===== src/rtl/byte_packer_if.sv =====
// ---------------------------------------------------------------------------
// | Interface : byte_packer_if                                              |
// | Purpose   : byte-side and word-side valid/ready bundle of byte_packer.  |
// |             The slave modport is the packer; master is the peer logic   |
// |             that feeds bytes and consumes words.                        |
// | Revision  : 1.0  initial release                                        |
// ---------------------------------------------------------------------------
`default_nettype none

interface byte_packer_if;
  logic        in_valid;
  logic        in_ready;
  logic [7:0]  in_byte;
  logic        in_last;
  logic        out_valid;
  logic        out_ready;
  logic [31:0] out_word;
  logic [2:0]  out_count;

  modport master (
    output in_valid, in_byte, in_last, out_ready,
    input  in_ready, out_valid, out_word, out_count
  );

  modport slave (
    input  in_valid, in_byte, in_last, out_ready,
    output in_ready, out_valid, out_word, out_count
  );
endinterface

`default_nettype wire


===== src/rtl/byte_packer.sv =====
// ---------------------------------------------------------------------------
// | Module    : byte_packer                                                 |
// | Purpose   : packs a byte stream into 32-bit words (first byte in the    |
// |             most significant lane), with partial-word flush on in_last. |
// |             Unwritten lanes of a partial word carry PAD_BYTE.           |
// | Options   : BYTE_PACKER_LE_EN - little-endian lane order (byte k in     |
// |             bits [8k+7:8k]); padding still fills the lanes after the    |
// |             last written byte.                                          |
// | Revision  : 1.0  initial release                                        |
// ---------------------------------------------------------------------------
`default_nettype none

module byte_packer #(
  parameter logic [7:0] PAD_BYTE = 8'h00
) (
  input  logic          clk,
  input  logic          reset,
  byte_packer_if.slave  bus
);

  typedef enum logic [0:0] {
    FILL = 1'b0,
    HOLD = 1'b1
  } state_t;

  state_t      r_state;
  state_t      w_state_next;
  logic [1:0]  r_cnt;
  logic [31:0] r_acc;
  logic [31:0] r_word;
  logic [2:0]  r_count;

  logic        w_out_valid;
  logic        w_in_ready;
  logic        w_accept;
  logic        w_complete;
  logic        w_drain;
  logic [31:0] w_word;
  logic [31:0] w_acc_set;

  // Output holds a word exactly while the FSM sits in HOLD.
  assign w_out_valid = (r_state == HOLD);
  // Room for a byte whenever the output slot is empty or being emptied; never during reset.
  assign w_in_ready  = !reset && (!w_out_valid || bus.out_ready);
  assign w_accept    = bus.in_valid && w_in_ready;
  assign w_complete  = w_accept && ((r_cnt == 2'd3) || bus.in_last);
  assign w_drain     = w_out_valid && bus.out_ready;

  // Per-lane merge: lanes below cnt come from the accumulator, lane cnt takes the
  // incoming byte, lanes above cnt are padding in a completed word.
  for (genvar k = 0; k < 4; k++) begin : g_lane
    localparam logic [1:0] c_LANE = 2'(k);
`ifdef BYTE_PACKER_LE_EN
    localparam int c_LO = 8 * k;
`else
    localparam int c_LO = 24 - 8 * k;
`endif
    assign w_word[c_LO +: 8]    = (c_LANE < r_cnt)  ? r_acc[c_LO +: 8] :
                                  (c_LANE == r_cnt) ? bus.in_byte      : PAD_BYTE;
    assign w_acc_set[c_LO +: 8] = (c_LANE == r_cnt) ? bus.in_byte : r_acc[c_LO +: 8];
  end

  // Next-state: complete fills HOLD, drain without a new completion returns to FILL.
  always_comb begin
    w_state_next = r_state;
    case (r_state)
      FILL:    if (w_complete) w_state_next = HOLD;
      HOLD:    if (w_drain && !w_complete) w_state_next = FILL;
      default: w_state_next = FILL;
    endcase
  end

  // State register, lane counter, accumulator and output word registers.
  always_ff @(posedge clk or posedge reset) begin
    if (reset) begin
      r_state <= FILL;
      r_cnt   <= 2'd0;
      r_acc   <= 32'd0;
      r_word  <= 32'd0;
      r_count <= 3'd0;
    end else begin
      r_state <= w_state_next;
      if (w_complete) begin
        r_word  <= w_word;
        r_count <= {1'b0, r_cnt} + 3'd1;
        r_cnt   <= 2'd0;
        r_acc   <= 32'd0;
      end else if (w_accept) begin
        r_acc   <= w_acc_set;
        r_cnt   <= r_cnt + 2'd1;
      end
    end
  end

  assign bus.in_ready  = w_in_ready;
  assign bus.out_valid = w_out_valid;
  assign bus.out_word  = r_word;
  assign bus.out_count = r_count;

endmodule

`default_nettype wire

===== src/flat_wrapper.sv =====
// flat-port wrapper written by rule: the top's interface ports become plain ports
module byte_packer_flat 
#(
  parameter logic [7:0] PAD_BYTE = 8'h00
)
  (clk, reset, bus_in_valid, bus_in_byte, bus_in_last, bus_out_ready, bus_in_ready, bus_out_valid, bus_out_word, bus_out_count);
  byte_packer_if bus_i ();
  input  logic clk;
  input  logic reset;
  input wire logic [$bits(bus_i.in_valid)-1:0] bus_in_valid;
  input wire logic [$bits(bus_i.in_byte)-1:0] bus_in_byte;
  input wire logic [$bits(bus_i.in_last)-1:0] bus_in_last;
  input wire logic [$bits(bus_i.out_ready)-1:0] bus_out_ready;
  output wire logic [$bits(bus_i.in_ready)-1:0] bus_in_ready;
  output wire logic [$bits(bus_i.out_valid)-1:0] bus_out_valid;
  output wire logic [$bits(bus_i.out_word)-1:0] bus_out_word;
  output wire logic [$bits(bus_i.out_count)-1:0] bus_out_count;
  assign bus_i.in_valid = bus_in_valid;
  assign bus_i.in_byte = bus_in_byte;
  assign bus_i.in_last = bus_in_last;
  assign bus_i.out_ready = bus_out_ready;
  assign bus_in_ready = bus_i.in_ready;
  assign bus_out_valid = bus_i.out_valid;
  assign bus_out_word = bus_i.out_word;
  assign bus_out_count = bus_i.out_count;
  byte_packer #(.PAD_BYTE(PAD_BYTE)) u_core (.clk(clk), .reset(reset), .bus(bus_i));
endmodule

===== config.mk =====
export PLATFORM = ihp-sg13g2
export DESIGN_NAME = byte_packer_flat
export DESIGN_NICKNAME = d
export VERILOG_FILES = /design/src/rtl/byte_packer_if.sv /design/src/rtl/byte_packer.sv /design/src/flat_wrapper.sv
export SDC_FILE = /design/constraint.sdc
export NUM_CORES = 1
export LEC_CHECK = 0
export BUFFER_PORTS_ARGS = -buffer_cell sg13g2_buf_2
export CAP_MARGIN = 0
export CORE_MARGIN = 20
export CORE_UTILIZATION = 45
export DETAILED_ROUTE_END_ITERATION = 16
export PLACE_DENSITY = 0.64
export SYNTH_ARGS = -nofsm -noshare
export SYNTH_HDL_FRONTEND = slang
export SYNTH_SLANG_ARGS = --single-unit

===== constraint.sdc =====
create_clock -name clk -period 5.5 [get_ports clk]
set_clock_uncertainty 0.15 [all_clocks]
set_input_delay 0.825 -clock clk [delete_from_list [all_inputs] [get_ports clk]]
set_output_delay 0.825 -clock clk [all_outputs]
set_load 0.005 [all_outputs]

==> metrics.yaml, run 1 <==
drtIter0Drc: 97
nets: 397
fillers: 605
crit_fanout: 8
critPathCaptureType: "primary output"
relSlewSlack_pct: 85.0
violations: "max-fanout violations"
grt.total_usage_pct: 6.53
vias_per_cell: 6.03
cts_tree: "built"
setup_viol: 0
routed_wirelength_um: 10100
grt_max_degree: 17
status: "finished with violations"
hp-class: "flop to flop"
crit_path_cell_trace: "buf_2, nand2b_1, and2_1, buf_2"
fin_area_um2: 6060
max_stage_delay_ps: 200
ant_nets: 0
cts_hold_buf: 0
rsz0062_at_grt: "false"
die_w_um: 148
grt_overflow: 0
drv_slew: 0
cts_buffers: 17
die_h_um: 148
min_period_ps: 2260
n_antenna_cell: 0
clk_pin_slew_ps: 30
gp_congestion: 0.498
antenna_found_initial: 0
cts_buffer_depth: 2
critPathLaunchType: "input pin"
dr.pass1.iters: 4
tap_cells: 0
grt_pass1_wl_um: 15500
cellLeakagePower_nw: 343
power_density_nw_per_um2: 215
cts-root-buf: "buf_4"
netlist_area_um2: 5260
ys_seq_area_share_pct: 57.7
synthCells: 304
drcViolationCount: 0
htreeDepth: 4
ios: 50
cts_setup_buffers: 0
clkSinkCount: 62
cts_resized: 0
crit_required_ps: 4530
fanout_violations: 1
worst-r2r-setup-slack_ps: 4000
start_util_pct: 47.9
synth_cell_types: 22
setup_tns_ps: 0
synth.yosys.warnings: 1
crit_type: "input pin to primary output"
finalHoldViolCount: 0
grt_pass1_vias: 2396
vdd_ir_drop_max_uv: 2340
drv_cap: 0
drive_gt1_share_pct: 18.2
clk_latency_ps: 330
port_buffers: 49
max_freq_mhz: 442
syn_area_per_cell_um2: 17.3
dp_hpwl_um: 7700
dpl_cell_area_um2: 5660
fp-row-count: 27
cp_slowest_cell: "nand2b_1"
crit_arrival_ps: 1290
synth_nets: 317
wl_per_cell_um: 26.3
ys_seq_elements: 62
finalCritPeriodShare_pct: 41.2
cpMostUsedCell: "buf_2"
dieArea_um2: 21900
worstMarginPinSlew_ps: 377
core_um2: 11000
vias: 2316
syn2layout_area_growth_pct: 15.2
## logic make-up after synthesis
| family | synth area share, % |
|---|---|
| simple gates | 18.2 |
| compound gates | 16.1 |
| buf+inv | 7.93 |
| flops | 57.7 |
## synth_stat cells
cell type | number | share of area (%)
nand2_1 | 46 | 6.3
a22oi_1 | 17 | 3.5
nor2b_2 | 2 | 0.48
buf_4 | 1 | 0.28
a21oi_1 | 16 | 2.8
a21o_1 | 10 | 2.4
o21ai_1 | 43 | 7.4
nor2_2 | 2 | 0.41
nand3_1 | 13 | 2.2
or2_1 | 2 | 0.34
dfrbpq_1 | 62 | 58
nand4_1 | 8 | 1.7
and4_1 | 1 | 0.28
inv_1 | 20 | 2.1
buf_1 | 9 | 1.2
nor2_1 | 2 | 0.28
nor2b_1 | 24 | 4.1
nand2b_1 | 1 | 0.17
buf_8 | 7 | 3.1
nor3_1 | 8 | 1.4
buf_2 | 7 | 1.2
and2_1 | 3 | 0.52
## sequential cells by signal, indices dropped and copies added (netlist names)
name,count
u_core.bus.out_valid,1
u_core.r_acc,24
u_core.bus.out_count,3
u_core.r_cnt,2
u_core.bus.out_word,32
## per-stage QoR
stage          hold WS [ps]  setup WS (ps)  utilization [%]  cells  power, mW
2_1_floorplan           113           2550                -    304      0.896
3_3_place_gp            120           3210             51.6    365      0.965
3_5_place_dp            125           3190             51.6    365      0.969
4_1_cts                 133           3220             55.2    384       1.31
5_1_grt                 146           3200             55.2    384       1.36
6_report                129           3240             55.2    384       1.30
## worst paths after layout
path | start | end | cells past startpoint
max | bus_out_ready | bus_in_ready | 4
min | u_core.bus.out_word[3] | u_core.bus.out_word[3] | 2
max reg2reg | u_core.bus.out_valid | u_core.bus.out_word[31] | 7
min reg2reg | u_core.bus.out_word[3] | u_core.bus.out_word[3] | 2
max in group asynchronous | reset | u_core.r_acc[14] | 6
min in group asynchronous | reset | u_core.r_acc[18] | 2
## power by group
group	internal, mW	total (mW)	switching, mW
clock	0.220	0.344	0.124
sequential	0.737	0.771	0.0335
combinational	0.0899	0.189	0.0994
total	1.05	1.30	0.256
## worst max-delay path: cells and delay by family
kind | cells | cell delay (ps)
AND/OR/NAND/NOR | 2 | 330
buffers and inverters | 2 | 130
## cell usage in the layout (no fill, tap or decap)
master,Yosys,layout
buf_4,1,1
inv_1,20,22
nor2_1,2,2
nand2b_1,1,1
and2_1,3,3
nand3_1,13,13
nor2_2,2,2
a21o_1,10,10
a22oi_1,17,17
nand4_1,8,8
buf_8,7,16
nor3_1,8,8
buf_1,9,36
or2_1,2,2
and4_1,1,1
nor2b_1,24,24
o21ai_1,43,43
dfrbpq_1,62,62
nand2_1,46,46
buf_2,7,49
a21oi_1,16,16
nor2b_2,2,2
## layout make-up
cell class / instances / area (µm²) / area share [%]
sequential: 62 / 3040 / 50.1
clock buffer: 17 / 392 / 6.47
clock inverter: 2 / 10.9 / 0.180
inverter: 20 / 109 / 1.80
multi-input combinational: 198 / 1810 / 29.8
timing repair buffer: 85 / 706 / 11.6
## metal layers
metal   vias to the layer above  GRT usage, %  wire length, µm
Metal1                     1244             -                -
Metal2                     1044          15.5             5070
Metal3                       28          11.1             4830
Metal4                        0             0              192
Metal5                        -             0                0
No activity file was read; power rests on OpenSTA's default activity.
==> inputs of run 2 (changes only) <==
--- a/config.mk
+++ b/config.mk
@@ -10,7 +10,7 @@
 export CORE_MARGIN = 20
 export CORE_UTILIZATION = 45
 export DETAILED_ROUTE_END_ITERATION = 16
-export PLACE_DENSITY = 0.64
+export PLACE_DENSITY = 0.67
 export SYNTH_ARGS = -nofsm -noshare
 export SYNTH_HDL_FRONTEND = slang
 export SYNTH_SLANG_ARGS = --single-unit
==> constraint.sdc (replaced) <==
create_clock -name clk -period 1.95 [get_ports clk]
set_clock_uncertainty 0.15 [all_clocks]
set_input_delay 0.2925 -clock clk [delete_from_list [all_inputs] [get_ports clk]]
set_output_delay 0.2925 -clock clk [all_outputs]
set_load 0.005 [all_outputs]
==> run 2 against run 1 <==
Against the previous run:
- the flow still finishes with violations (max-fanout violations)
- setup slack worse by 2700 ps
- hold slack worse by 68 ps
- count of clock-buffer cells in the layout stayed put
- first-iteration DRC count is 14% higher
- final cell count is 0.78% higher
- power grew to 2.8 times the previous value
- non-clock buffer count is 3 higher
- sequential power grew to 2.8 times the previous value
- largest power group unchanged
- design area is 0.39% higher
- sequential share of layout area is 0.19 points lower
- register-to-register slack worse by 3500 ps
==> metrics.yaml, run 2 (same netlist as run 1, synthesis figures left out) <==
wl_per_cell_um: 25.8
relSlewSlack_pct: 85.7
fin_area_um2: 6090
status: "finished with violations"
min_period_ps: 1410
cp_slowest_cell: "nand3_1"
crit_type: "flop to flop"
max_freq_mhz: 709
cts_resized: 0
cts_setup_buffers: 0
power_density_nw_per_um2: 603
antenna_found_initial: 0
htreeDepth: 4
critPathCaptureType: "flop"
dieArea_um2: 21900
final_common_cell: "dfrbpq_1"
violations: "max-fanout violations"
hold_slack_ps: 61.7
cts_tree: "built"
finalHoldViolCount: 0
drv_slew: 0
crit_arrival_ps: 1460
cp_top_family: "simple AND/OR/NAND/NOR gates"
die_h_um: 148
largest_reg_flops: 32
fin_cells: 387
rsz0062_at_grt: "false"
routed_wirelength_um: 9980
ant_nets: 0
crit_fanout: 8
cts_buffers: 17
core_um2: 11000
fillers: 640
critPathLaunchType: "flop"
grt_overflow: 0
hp-class: "input pin to flop"
r2r_cells: 5
fanout_violations: 1
tap_cells: 0
vias: 2380
worstMarginPinSlew_ps: 358
cp.depth: 5
grt.total_usage_pct: 6.55
clkSinkCount: 62
die_w_um: 148
gp_congestion: 0.512
dpl.cell_count: 368
max_stage_delay_ps: 310
cts-root-buf: "buf_4"
cts_buffer_depth: 2
cts_hold_buf: 0
drv_cap: 0
grt_pass1_vias: 2472
drive_gt1_share_pct: 18.3
dr.pass1.iters: 4
setup_tns_ps: 0
cpMostUsedCell: "buf_1"
crit_required_ps: 2000
clk_pin_slew_ps: 30
syn2layout_area_growth_pct: 15.7
grt_pass1_wl_um: 15500
ios: 50
setup_viol: 0
hold_depth: 3
cellLeakagePower_nw: 332
grt_max_degree: 17
nets: 400
vdd_ir_drop_max_uv: 4450
dpl_cell_area_um2: 5680
drcViolationCount: 0
finalCritPeriodShare_pct: 72.4
crit_path_cell_trace: "nand2b_1, nand3_1, buf_1, buf_1, o21ai_1"
final_core_utilization_pct: 55.5
vias_per_cell: 6.15
start_util_pct: 47.9
layout_common_cells: "62 x dfrbpq_1, 50 x buf_2, 46 x nand2_1"
clk_latency_ps: 330
n_antenna_cell: 0
drtIter0Drc: 111
worst-path-buf-inv: 2
port_buffers: 49
fp-row-count: 27
dp_hpwl_um: 7500
run 2: cell types whose count changed in the layout (fill, tap and decap cells not counted):
cell   change
buf_2      +1
buf_1      +2
run 2: cell type report:
cell class	count	area, µm²	area share [%]
clock buffers	17	392	6.44
clock inverters	2	10.9	0.179
inverters	20	109	1.79
multi-input cells	198	1810	29.7
flip-flops and latches	62	3040	49.9
repair buffers	88	729	12.0
run 2: through the flow:
| stage | power [mW] | worst slack (ps) |
|---|---|---|
| after global placement | 2.72 | 403 |
| after global routing | 3.83 | 451 |
| after detailed placement | 2.73 | 389 |
| after floorplan | 2.53 | 64.0 |
| final | 3.67 | 539 |
| after CTS | 3.70 | 560 |
run 2: metal layers:
layer	global-route usage, %	routed length (µm)	share of wire [%]
Metal3	11.1	4830	48
Metal2	15.5	4830	48
Metal4	0.128	310	3.1
Metal5	0	12	0.12
run 2: path summary, 6_finish.rpt:
check	start	endpoint	slack [ps]
setup / recovery	u_core.bus.out_valid	u_core.bus.out_word[31]	540
hold / removal	bus_in_byte[7]	u_core.bus.out_word[7]	60
setup reg to reg	u_core.bus.out_valid	u_core.bus.out_word[31]	540
hold reg to reg	u_core.bus.out_word[25]	u_core.bus.out_word[25]	130
max in group asynchronous	reset	u_core.bus.out_word[3]	990
min in group asynchronous	reset	u_core.r_cnt[0]	140
run 2: tightest hold or removal path, delay by kind of cell:
family | cells | cell delay, ps
buffers and inverters | 2 | 150
AO/OA/AOI/OAI | 1 | 60
run 2: where the power goes:
group	internal, mW	switching (mW)	total, mW
combinational	0.255	0.279	0.535
sequential	2.08	0.0932	2.17
clock	0.620	0.343	0.963
total	2.95	0.715	3.67
